--- config.mk ---
export PLATFORM = asap7
export DESIGN_NAME = mag_frame_tx_flat
export DESIGN_NICKNAME = d
export VERILOG_FILES = /design/src/rtl/mag_frame_tx_if.sv /design/src/rtl/mag_frame_tx.sv /design/src/flat_wrapper.sv
export SDC_FILE = /design/constraint.sdc
export NUM_CORES = 1
export LEC_CHECK = 0
export BUFFER_PORTS_ARGS = -buffer_cell BUFx4_ASAP7_75t_R
export CAP_MARGIN = 40
export CELL_PAD_IN_SITES_DETAIL_PLACEMENT = 0
export CELL_PAD_IN_SITES_GLOBAL_PLACEMENT = 1
export CORE_MARGIN = 2
export CORE_UTILIZATION = 50
export CORNER = TC
export CTS_CLUSTER_SIZE = 28
export DETAILED_ROUTE_END_ITERATION = 7
export GPL_ROUTABILITY_DRIVEN = 0
export HOLD_SLACK_MARGIN = 8.0
export PLACE_DENSITY = 0.86
export SYNTH_ARGS = -nofsm -noshare
export SYNTH_HDL_FRONTEND = slang
export SYNTH_SLANG_ARGS = --single-unit
--- constraint.sdc ---
# times in ps, capacitances in fF
create_clock -name sys_clk -period 390 [get_ports sys_clk]
set_clock_uncertainty 5 [all_clocks]
set_input_delay 39 -clock sys_clk [delete_from_list [all_inputs] [get_ports sys_clk]]
set_output_delay 39 -clock sys_clk [all_outputs]
set_load 2 [all_outputs]
--- src/rtl/mag_frame_tx_if.sv ---
// UART byte handshake between the magnitude framer (master) and uart_controller (slave).
interface mag_frame_tx_if;
  logic [7:0] TX_DATA;
  logic       TX_LOAD;
  logic       TX_LOAD_OKAY;

  modport master (output TX_DATA, output TX_LOAD, input TX_LOAD_OKAY);
  modport slave  (input TX_DATA, input TX_LOAD, output TX_LOAD_OKAY);
endinterface

--- src/rtl/mag_frame_tx.sv ---
// Serialises Goertzel magnitude snapshots into UART byte frames, with a 1-deep pending slot.
// Optional checksum byte before the terminating 0x0A: define MAG_FRAME_CHECKSUM_EN.
module mag_frame_tx #(
  parameter int GUARD_CYC = 2
) (
  input  logic           sys_clk,
  input  logic           rst_n,
  input  logic           G_READY,
  input  logic [15:0]    G0,
  input  logic [15:0]    G1,
  input  logic [4:0]     current_run,
  mag_frame_tx_if.master tx,
  output logic           busy,
  output logic [7:0]     drop_cnt
);

`ifdef MAG_FRAME_CHECKSUM_EN
  localparam logic [3:0] LAST_IDX = 4'd8;
`else
  localparam logic [3:0] LAST_IDX = 4'd7;
`endif
  localparam int GUARD_LAST = (GUARD_CYC > 1) ? GUARD_CYC - 1 : 0;
  localparam int GW         = (GUARD_LAST > 0) ? $clog2(GUARD_LAST + 1) : 1;

  typedef enum logic [2:0] {IDLE, LOAD, GUARD, WAIT_OK, NEXT} state_t;

  state_t          state_q, state_d;
  logic [3:0]      byte_idx_q;
  logic [GW-1:0]   guard_cnt_q;
  logic [4:0]      f_run_q, p_run_q;
  logic [15:0]     f_g0_q, f_g1_q, p_g0_q, p_g1_q;
  logic            p_vld_q;
  logic [7:0]      tx_data_q;
  logic            tx_load_q;
  logic [7:0]      drop_cnt_q;
  logic [7:0]      byte_sel;
  logic            load_fire, take_pend, take_live, pend_wr, pend_drop;
  logic            last_byte, guard_done;

  assign last_byte  = (byte_idx_q == LAST_IDX);
  assign guard_done = (guard_cnt_q == GW'(GUARD_LAST));

  always_ff @(posedge sys_clk or negedge rst_n) begin
    if (!rst_n) state_q <= IDLE;
    else        state_q <= state_d;
  end

  always_comb begin
    state_d   = state_q;
    load_fire = 1'b0;
    take_pend = 1'b0;
    take_live = 1'b0;
    case (state_q)
      IDLE: begin
        // An entry left in pending by a snapshot that landed on the final byte goes first.
        if (p_vld_q) begin
          take_pend = 1'b1;
          state_d   = LOAD;
        end else if (G_READY) begin
          take_live = 1'b1;
          state_d   = LOAD;
        end
      end
      LOAD: begin
        if (tx.TX_LOAD_OKAY) begin
          load_fire = 1'b1;
          state_d   = GUARD;
        end
      end
      GUARD:   if (guard_done) state_d = WAIT_OK;
      WAIT_OK: if (tx.TX_LOAD_OKAY) state_d = NEXT;
      NEXT: begin
        if (!last_byte) begin
          state_d = LOAD;
        end else if (p_vld_q) begin
          take_pend = 1'b1;
          state_d   = LOAD;
        end else begin
          state_d = IDLE;
        end
      end
      default: state_d = IDLE;
    endcase
  end

  // Any snapshot not taken straight into the frame lands in pending.
  assign pend_wr   = G_READY && !take_live;
  assign pend_drop = pend_wr && p_vld_q && !take_pend;

`ifdef MAG_FRAME_CHECKSUM_EN
  logic [7:0] chk;
  // The two 0x2C separators cancel out of the XOR.
  assign chk = {3'b000, f_run_q} ^ f_g0_q[7:0] ^ f_g0_q[15:8] ^ f_g1_q[7:0] ^ f_g1_q[15:8];
`endif

  always_comb begin
    byte_sel = 8'h0A;
    case (byte_idx_q)
      4'd0:       byte_sel = {3'b000, f_run_q};
      4'd1, 4'd4: byte_sel = 8'h2C;
      4'd2:       byte_sel = f_g0_q[7:0];
      4'd3:       byte_sel = f_g0_q[15:8];
      4'd5:       byte_sel = f_g1_q[7:0];
      4'd6:       byte_sel = f_g1_q[15:8];
`ifdef MAG_FRAME_CHECKSUM_EN
      4'd7:       byte_sel = chk;
`endif
      default:    byte_sel = 8'h0A;
    endcase
  end

  always_ff @(posedge sys_clk or negedge rst_n) begin
    if (!rst_n) begin
      byte_idx_q  <= '0;
      guard_cnt_q <= '0;
      f_run_q     <= '0;
      f_g0_q      <= '0;
      f_g1_q      <= '0;
      p_run_q     <= '0;
      p_g0_q      <= '0;
      p_g1_q      <= '0;
      p_vld_q     <= 1'b0;
      tx_data_q   <= '0;
      tx_load_q   <= 1'b0;
      drop_cnt_q  <= '0;
    end else begin
      tx_load_q <= load_fire;
      if (load_fire) tx_data_q <= byte_sel;

      guard_cnt_q <= (state_q == GUARD && !guard_done) ? guard_cnt_q + GW'(1) : '0;

      if (state_q == NEXT) byte_idx_q <= last_byte ? 4'd0 : byte_idx_q + 4'd1;

      if (take_live) begin
        f_run_q <= current_run;
        f_g0_q  <= G0;
        f_g1_q  <= G1;
      end else if (take_pend) begin
        f_run_q <= p_run_q;
        f_g0_q  <= p_g0_q;
        f_g1_q  <= p_g1_q;
      end

      if (pend_wr) begin
        p_run_q <= current_run;
        p_g0_q  <= G0;
        p_g1_q  <= G1;
        p_vld_q <= 1'b1;
      end else if (take_pend) begin
        p_vld_q <= 1'b0;
      end

      if (pend_drop && drop_cnt_q != 8'hFF) drop_cnt_q <= drop_cnt_q + 8'd1;
    end
  end

  assign busy       = (state_q != IDLE);
  assign tx.TX_DATA = tx_data_q;
  assign tx.TX_LOAD = tx_load_q;
  assign drop_cnt   = drop_cnt_q;

endmodule

--- src/flat_wrapper.sv ---
// flat-port wrapper written by rule: the top's interface ports become plain ports
module mag_frame_tx_flat 
#(
  parameter int GUARD_CYC = 2
)
  (sys_clk, rst_n, G_READY, G0, G1, current_run, busy, drop_cnt, tx_TX_DATA, tx_TX_LOAD, tx_TX_LOAD_OKAY);
  mag_frame_tx_if tx_i ();
  input  logic sys_clk;
  input  logic rst_n;
  input  logic G_READY;
  input  logic [15:0] G0;
  input  logic [15:0] G1;
  input  logic [4:0] current_run;
  output logic busy;
  output logic [7:0] drop_cnt;
  output wire logic [$bits(tx_i.TX_DATA)-1:0] tx_TX_DATA;
  output wire logic [$bits(tx_i.TX_LOAD)-1:0] tx_TX_LOAD;
  input wire logic [$bits(tx_i.TX_LOAD_OKAY)-1:0] tx_TX_LOAD_OKAY;
  assign tx_TX_DATA = tx_i.TX_DATA;
  assign tx_TX_LOAD = tx_i.TX_LOAD;
  assign tx_i.TX_LOAD_OKAY = tx_TX_LOAD_OKAY;
  mag_frame_tx #(.GUARD_CYC(GUARD_CYC)) u_core (.sys_clk(sys_clk), .rst_n(rst_n), .G_READY(G_READY), .G0(G0), .G1(G1), .current_run(current_run), .tx(tx_i), .busy(busy), .drop_cnt(drop_cnt));
endmodule
---- Yosys cells after proc, flatten, opt, wreduce, memory -nomap -nowiden ----
Cells that the tools add are included.
word-level totals
  input bits .............................. 41
  flip-flop bits (word level) ............. 100
  output and inout port bits .............. 18
  logic and storage cells ................. 74
cells by class
  multiplexer cells ....................... 27
  add/sub/neg operators ................... 3
  equality and inequality tests ........... 16
  reductions and logical operators ........ 15
operators by type and width
  kind                                                    number
  two-way mux 16 bit                                      4
  one-hot mux 8 bit (6 select lines)                      1
  two-way mux 3 bit                                       6
  equality test 4 x 3 -> 1 bit (second input constant)    4
  one-hot mux 3 bit (5 select lines)                      1
  two-way mux 1 bit                                       11
  two-way mux 5 bit                                       2
  adder 8 x 1 -> 8 bit (second input constant)            1
  equality test 4 x 2 -> 1 bit (second input constant)    2
  inequality test 8 bit (second input constant)           1
  equality test 3 x 2 -> 1 bit (second input constant)    2
  logical AND 1 bit                                       5
  adder 4 x 1 -> 4 bit (second input constant)            1
  equality test 4 x 1 -> 1 bit (second input constant)    1
  logical NOT 4 bit                                       1
  two-way mux 4 bit                                       1
  inequality test 2 bit (second input constant)           2
  AND reduction 4 bit                                     1
  nonzero test 2 bit                                      2
  equality test 3 x 1 -> 1 bit (second input constant)    1
  equality test 3 bit (second input constant)             1
  logical NOT 1 bit                                       3
  logical NOT 3 bit                                       1
  inequality test 3 x 2 -> 1 bit (second input constant)  1
  5 further kinds                                         5

---- Longest topological paths before layout ----
Gate-level depths: netlist of run 1.
  depth after elaboration ................. 8
  depth in mapped cells ................... 8
  depth with buffers taken out ............ 6

---- Least setup slack after synthesis of run 1 ----
Ideal clock, no wire load.
  path type ............................... flip-flop to flip-flop
  from .................................... register u_core.p_vld_q
  to ...................................... register u_core.f_g1_q[15]
  setup time .............................. 24.2 ps
  buffers on the path ..................... 2
  period minus slack after synthesis ...... 274.7 ps
  slack ................................... 115.3 ps
  cell stages (with the launch flop) ...... 8
  arrival time ............................ 245.5 ps
  required time ........................... 360.8 ps
  cell sequence ........................... DFFASRHQNx1 AND4x2 AND2x4 BUFx12f BUFx12f NAND2x1 OA211x2 AOI21x1
on the way
  word-level cells in the longest chain between the ends .. 4
  elaborated cells on any way between the ends .. 7
  those cells by class .................... 6 x mux; 1 x reduce/logical
RTL lines
  element                             line                                    text
  start, declared                     mag_frame_tx.sv:32                      logic p_vld_q;
  start signal, assigned              mag_frame_tx.sv:122                     p_vld_q <= 1'b0;
  start signal, assigned              mag_frame_tx.sv:148                     p_vld_q <= 1'b1;
  start signal, assigned              mag_frame_tx.sv:150                     p_vld_q <= 1'b0;
  two-way mux 1 bit                   mag_frame_tx.sv:56, mag_frame_tx.sv:75
  two-way mux 1 bit                   mag_frame_tx.sv:73                      if (!last_byte) begin
  one-hot mux 1 bit (2 select lines)  mag_frame_tx.sv:53                      case (state_q)
  nonzero test 2 bit (no line)        -
  end signal, assigned                mag_frame_tx.sv:141                     f_g1_q <= p_g1_q;
  end, declared                       mag_frame_tx.sv:31                      logic [15:0] f_g0_q, f_g1_q, p_g0_q, p_g1_q;
Parallel ways exist; a longest one is shown, timed or not.
A chain may end at the register's enable or synchronous reset.

---- Final worst setup path of run 1 ----
  from .................................... register u_core.state_q[0]
  to ...................................... register u_core.f_run_q[1]
on the way
  word-level cells in the longest chain between the ends .. 3
  elaborated cells on any way between the ends .. 6
  those cells by class .................... 1 x eq/ne; 3 x mux; 2 x reduce/logical
RTL lines
  element                                                                         line                 text
  start, declared                                                                 mag_frame_tx.sv:27   state_t state_q, state_d;
  start signal, assigned                                                          mag_frame_tx.sv:45   else state_q <= state_d;
  equality test 3 bit / logical NOT 3 bit (equally long branches)                 mag_frame_tx.sv:53
  one-hot mux 1 bit (2 select lines) / two-way mux 1 bit (equally long branches)  mag_frame_tx.sv:53
  nonzero test 2 bit (no line) / two-way mux 5 bit (equally long branches)        -
  end signal, assigned                                                            mag_frame_tx.sv:135  f_run_q <= current_run;
  end signal, assigned                                                            mag_frame_tx.sv:139  f_run_q <= p_run_q;
  end, declared                                                                   mag_frame_tx.sv:30   logic [4:0] f_run_q, p_run_q;
Parallel ways exist; a longest one is shown, timed or not.

==> results of run 1 <==
-- routing by layer --
| layer | routed length [µm] | track usage, % | part of all wire [%] |
|---|---|---|---|
| M2 | 557 | 15.64 | 39 |
| M3 | 698 | 13.15 | 49 |
| M6 | 0 | 0 | 0 |
| M4 | 113 | 1.698 | 7.9 |
| M5 | 58 | 2.606 | 4.1 |
| M7 | 0 | 0 | 0 |
-- flip-flops by register name, indices dropped and copies added, names as in the netlist --
register,cells
u_core.p_g1_q,16
u_core.tx.TX_LOAD,1
u_core.state_q,3
u_core.drop_cnt,8
u_core.byte_idx_q,4
u_core.f_g0_q,16
u_core.tx.TX_DATA,8
u_core.guard_cnt_q,1
u_core.f_run_q,5
u_core.p_g0_q,16
u_core.p_vld_q,1
u_core.f_g1_q,16
u_core.p_run_q,5
-- cell families (layout without fill, tap and decap cells) --
logic type | Yosys count | after routing | share of synthesized area, %
flops | 100 | 100 | 51.87
xor+xnor | 5 | 5 | 1.097
compound gates | 162 | 162 | 24.68
other cells | 1 | 100 | 0.05984
simple gates | 131 | 131 | 16.22
buf+inv | 65 | 197 | 6.084
-- cells in the final DEF (no fill, tap or decap), drive strengths merged --
| cell | count |
|---|---|
| OAI22 | 7 |
| OAI21 | 3 |
| AND3 | 7 |
| NOR3 | 1 |
| OA22 | 4 |
| OA21 | 13 |
| AO21 | 46 |
| OR4 | 5 |
| AOI21 | 41 |
| INV | 38 |
| AOI22 | 4 |
| AND4 | 8 |
| AND2 | 5 |
| TIEHI | 100 |
| NAND2 | 42 |
| OR3 | 11 |
| BUF | 159 |
| AOI211 | 1 |
| OA211 | 40 |
| AO22 | 1 |
| AO31 | 1 |
| XNOR2 | 5 |
| AO221 | 1 |
| DFFASRHQN | 100 |
| OR2 | 6 |
| NOR2 | 46 |
-- power by group through the flow --
stage	clock network, W	logic [W]	registers (W)
after floorplan	0	0.000517	0.000563
after global placement	0	0.000607	0.000581
after detailed placement	0	0.000616	0.000582
after CTS	0.000191	0.000626	0.000573
after global routing	0.000199	0.000660	0.000581
final	0.000189	0.000627	0.000572
-- worst max-delay path by stage --
stage	endpoint	startpoint	slack (ps)	depth (start not counted)
after floorplan	u_core.f_g1_q[15]	u_core.p_vld_q	115	7
after global placement	u_core.f_g1_q[1]	u_core.p_vld_q	60	6
after detailed placement	u_core.f_g1_q[2]	u_core.p_vld_q	58	6
after CTS	u_core.f_g1_q[2]	u_core.p_vld_q	58	6
after global routing	u_core.f_g1_q[13]	u_core.state_q[0]	41	5
final	u_core.f_run_q[1]	u_core.state_q[0]	50	5
-- cell type report --
type / instances / share of cell area, %
multi-input combinational: 298 / 33.49
clock inverter: 2 / 0.1591
sequential: 100 / 41.36
clock buffer: 14 / 2.020
tie: 100 / 4.773
timing repair buffer: 145 / 13.67
inverter: 36 / 1.734
tap: 88 / 2.800
-- per-stage QoR --
| step | worst slack (ps) | instances |
|---|---|---|
| after detailed placement | 58.04 | 690 |
| after global placement | 60.13 | 690 |
| after global routing | 41.34 | 783 |
| after floorplan | 115.3 | 563 |
| final | 49.56 | 783 |
| after CTS | 57.68 | 762 |
-- what timing repair did --
action,CTS,global route
hold buffers,56,21
endpoints found under the hold margin,42,26
setup buffers,0,0
==> results.cfg, run 1 <==
[setup_path]
rr_startpoint = u_core.state_q[0]
worstPathRequired_ps = 432
crit_chain = AND4x2 > AND2x4 > AO21x2 > OA211x2 > AOI21x1
reg2regPathDepth = 5
cp_max_fo = 36
path_class = flip-flop to flip-flop
arrival_ps = 383
slowest_delay_ps = 85
cp-end-kind = flip-flop
critPathTopFamily = compound AO/OA/AOI/OAI gates
crit_slowest_cell = DFFASRHQNx1
reg2reg_to = u_core.f_run_q[1]
crit_path_start_kind = flip-flop
ff2ff_setup_slack_ps = 50
cp_num_buf_inv = 0

[clock_tree]
tritoncts = built
cts_buffers = 9
clk_path_buf_depth = 2
post_cts_resized = 0
cts.sinks = 100
clk_pin_slew_ps = 29
worstSkewPairLatency_ps = 66
h-tree-depth = 3
cts_root_buf = BUFx4

[power]
total_power_w = 0.001388
power_frac_comb_pct = 45.1
pwr-share-seq_pct = 41.2
worst_ir_drop_vdd_uv = 4210
clkPwrFrac_pct = 13.6
p_per_area_mw_per_mm2 = 15150
leakage_nw = 61.47
p_int_w = 0.0008681
power_switching_w = 0.0005199
swShare_pct = 37.45

[worst_hold_path]
hp-class = input port to async pin

[synth]
synthArstFlopShare_pct = 100.0
synth_area_um2 = 73.09
yosysTopAreaCell = DFFASRHQNx1
avgSynthCellArea_um2 = 0.1575
post_synth_num_cell_types = 34
yosysTopAreaCellShare_pct = 51.87
ys_top_cells_by_area = DFFASRHQNx1 (52%), AOI21x1 (6.5%), OA211x2 (6.4%)
ys_seq_area_share_pct = 51.87
synth_ff_type = DFFASRHQNx1
synthTopCellsByCount = DFFASRHQNx1 (100), AO21x1 (45), NOR2x1 (45), NAND2x1 (42), AOI21x1 (41)
yosysMostFrequentCell = DFFASRHQNx1
syn_inst = 464
ys_ff_latch = 100
yosysWarnings = 1

[detailed_routing]
drt_iter0_markers = 116
ant_nets = 0
drc_errors = 0
vias_per_cell = 6.585
drt_pre_antenna_iters = 4
route.detailed.wl_per_inst_um = 1.825
dr_total_vias = 5156
routed_wirelength_um = 1429

[timing]
tightestPinTransition_ps = 299.6
final-hold-violation-count = 0
timing.hold.ws_ps = 6.164
slew_violations = 0
slew-limit-headroom_pct = 6.360
finalCritPeriodShare_pct = 87.29
setup_tns_ps = 0
max_freq_mhz = 2937
rsz0062_at_grt = false
setup_viol = 0
fin_crit_ps = 340.4

[floorplan]
die_area_um2 = 258.9
rows = 44
core_um2 = 142.4
die_w_um = 16.09
die_h_um = 16.09
ios = 59
start_util_pct = 51.32

[final_layout]
multiInputGateArea_um2 = 30.69
final_nets = 731
area_delta_synth_final_pct = 25.39
fin_area_um2 = 91.65
seq_area_um2 = 37.91
final_util_pct = 64.35
antennaDiodeCount = 0
n_fill_cell = 733
post_route_cells_drive_above_1_share_pct = 34.39

[grt]
grt-ovfl-total = 0
grt_first_pass_wirelength_um = 2340
grt_usage_pct = 6.775
grt_max_degree = 101
grt_pass1_vias = 4716

[job]
max_cap_violations = 0

[place]
postPlaceCellArea_um2 = 84.04
numPortBuffers = 58
dp_hpwl_um = 999.5

[run_status]
status = finished clean
Power figures use the tool's default switching activity.
==> inputs of run 2 (changes only) <==
Settings changed: CTS_CLUSTER_DIAMETER set to 40, REMOVE_ABC_BUFFERS set to 1.
==> results.cfg, run 2 (same netlist as run 1, synthesis figures left out) <==
[final_layout]
final_cell_mix = DFFASRHQNx1 (100), TIEHIx1 (100), BUFx4 (67)
area_delta_synth_final_pct = 23.86
final_nets = 718
final_util_pct = 63.56
antennaDiodeCount = 0
post_route_cells_drive_above_1_share_pct = 33.04
final_cells = 769

[floorplan]
ios = 59
die_area_um2 = 258.9
rows = 44
die_w_um = 16.09
start_util_pct = 51.32
die_h_um = 16.09
core_um2 = 142.4

[clock_tree]
cts_setup_buffers = 0
post_cts_resized = 0
clk_pin_slew_ps = 26
cts_root_buf = BUFx4
cts_buffers = 9
h-tree-depth = 3
clk_path_buf_depth = 2
postCtsHoldBufs = 40
tritoncts = built
cts.sinks = 100
worstSkewPairLatency_ps = 67

[power]
clkPwrFrac_pct = 13.1
total_power_w = 0.001373
worst_ir_drop_vdd_uv = 4047
p_per_area_mw_per_mm2 = 15160
power_frac_comb_pct = 45.3
power_switching_w = 0.0005114
p_int_w = 0.0008610
leakage_nw = 60.33
pwr-share-seq_pct = 41.6
swShare_pct = 37.26

[timing]
setup_viol = 0
slew-limit-headroom_pct = -3.166
slew_violations = 29
max_freq_mhz = 3064
finalCritPeriodShare_pct = 83.69
rsz0062_at_grt = false
worst_slack_ps = 63.61
fin_crit_ps = 326.4
setup_tns_ps = 0
tightestPinTransition_ps = 330.1
final-hold-violation-count = 0

[detailed_routing]
drc_errors = 0
ant_nets = 0
routed_wirelength_um = 1399
highest_layer = M5
vias_per_cell = 6.614
route.detailed.wl_per_inst_um = 1.819
routed-wl-m4_um = 118
m2Wirelength_um = 537
dr_total_vias = 5086
m3WireLength_um = 687
drt_iter0_markers = 88
drt_pre_antenna_iters = 4

[run_status]
violations = slew limit
status = finished, violations left

[setup_path]
rr_startpoint = u_core.byte_idx_q[1]
crit_path_start_kind = flip-flop
worstPathRequired_ps = 432
path_class = flip-flop to flip-flop
cp-end-kind = flip-flop
reg2regPathDepth = 5
ff2ff_setup_slack_ps = 64
arrival_ps = 368
reg2reg_to = u_core.f_g1_q[3]
cp_max_fo = 36

[job]
max_cap_violations = 0

[grt]
grt_max_degree = 101
grt_pass1_vias = 4651
grt_first_pass_wirelength_um = 2273
grt-ovfl-total = 0
grt_usage_pct = 6.542

[worst_hold_path]
hp-class = input port to async pin

[place]
numPortBuffers = 58
preCtsSetupSlack_ps = 64.98
placed_cells = 690
dp_hpwl_um = 975.8
==> run 2: area by class of cell <==
class                   instances  area (µm²)
clock buffers                  15       1.823
fillers                       747       51.89
inverters                      36       1.589
multi-input cells             298       30.69
flip-flops and latches        100       37.91
well taps                      88       2.566
tie cells                     100       4.374
repair buffers                132       11.58
==> run 2: metal layers <==
metal  vias to the layer above  track usage (%)
M7                           -                0
M6                           0                0
M5                           0            2.513
M4                          45            1.533
M3                         275            12.69
M2                        2845            15.21
M1                        1921                -
==> run 2: worst max-delay path, cell delays in order, from the launching register on <==
cell and delay, ps:
DFFASRHQNx1 92, NOR2x1 32, AO31x2 32, AO21x2 60
OA211x2 64, AOI21x1 14
==> run 2: worst max path at each step <==
stage          slack [ps]            startpoint  cells past startpoint          endpoint
2_1_floorplan         -53     u_core.state_q[2]                      3  u_core.p_g0_q[0]
3_3_place_gp           69  u_core.byte_idx_q[1]                      5  u_core.f_g0_q[3]
3_5_place_dp           65  u_core.byte_idx_q[1]                      5  u_core.f_g1_q[0]
4_1_cts                67  u_core.byte_idx_q[1]                      5  u_core.f_g1_q[0]
5_1_grt                52  u_core.byte_idx_q[1]                      5  u_core.f_g0_q[3]
6_report               64  u_core.byte_idx_q[1]                      5  u_core.f_g1_q[3]
==> run 2: per-stage QoR <==
| stage | hold WS, ps | area [µm²] |
|---|---|---|
| floorplan | 12.84 | 74.56 |
| global placement | 52.11 | 84.04 |
| detailed placement | 53.09 | 84.04 |
| CTS | 8.132 | 88.78 |
| global route | 8.102 | 90.53 |
| finish | 6.063 | 90.53 |
==> run 2: power by group through the flow <==
stage | logic (W) | registers, W | clock network, W
2_1_floorplan | 0.000477 | 0.000573 | 0
3_3_place_gp | 0.000606 | 0.000579 | 0
3_5_place_dp | 0.000615 | 0.000581 | 0
4_1_cts | 0.000623 | 0.000572 | 0.000181
5_1_grt | 0.000656 | 0.000579 | 0.000190
6_report | 0.000622 | 0.000571 | 0.000179
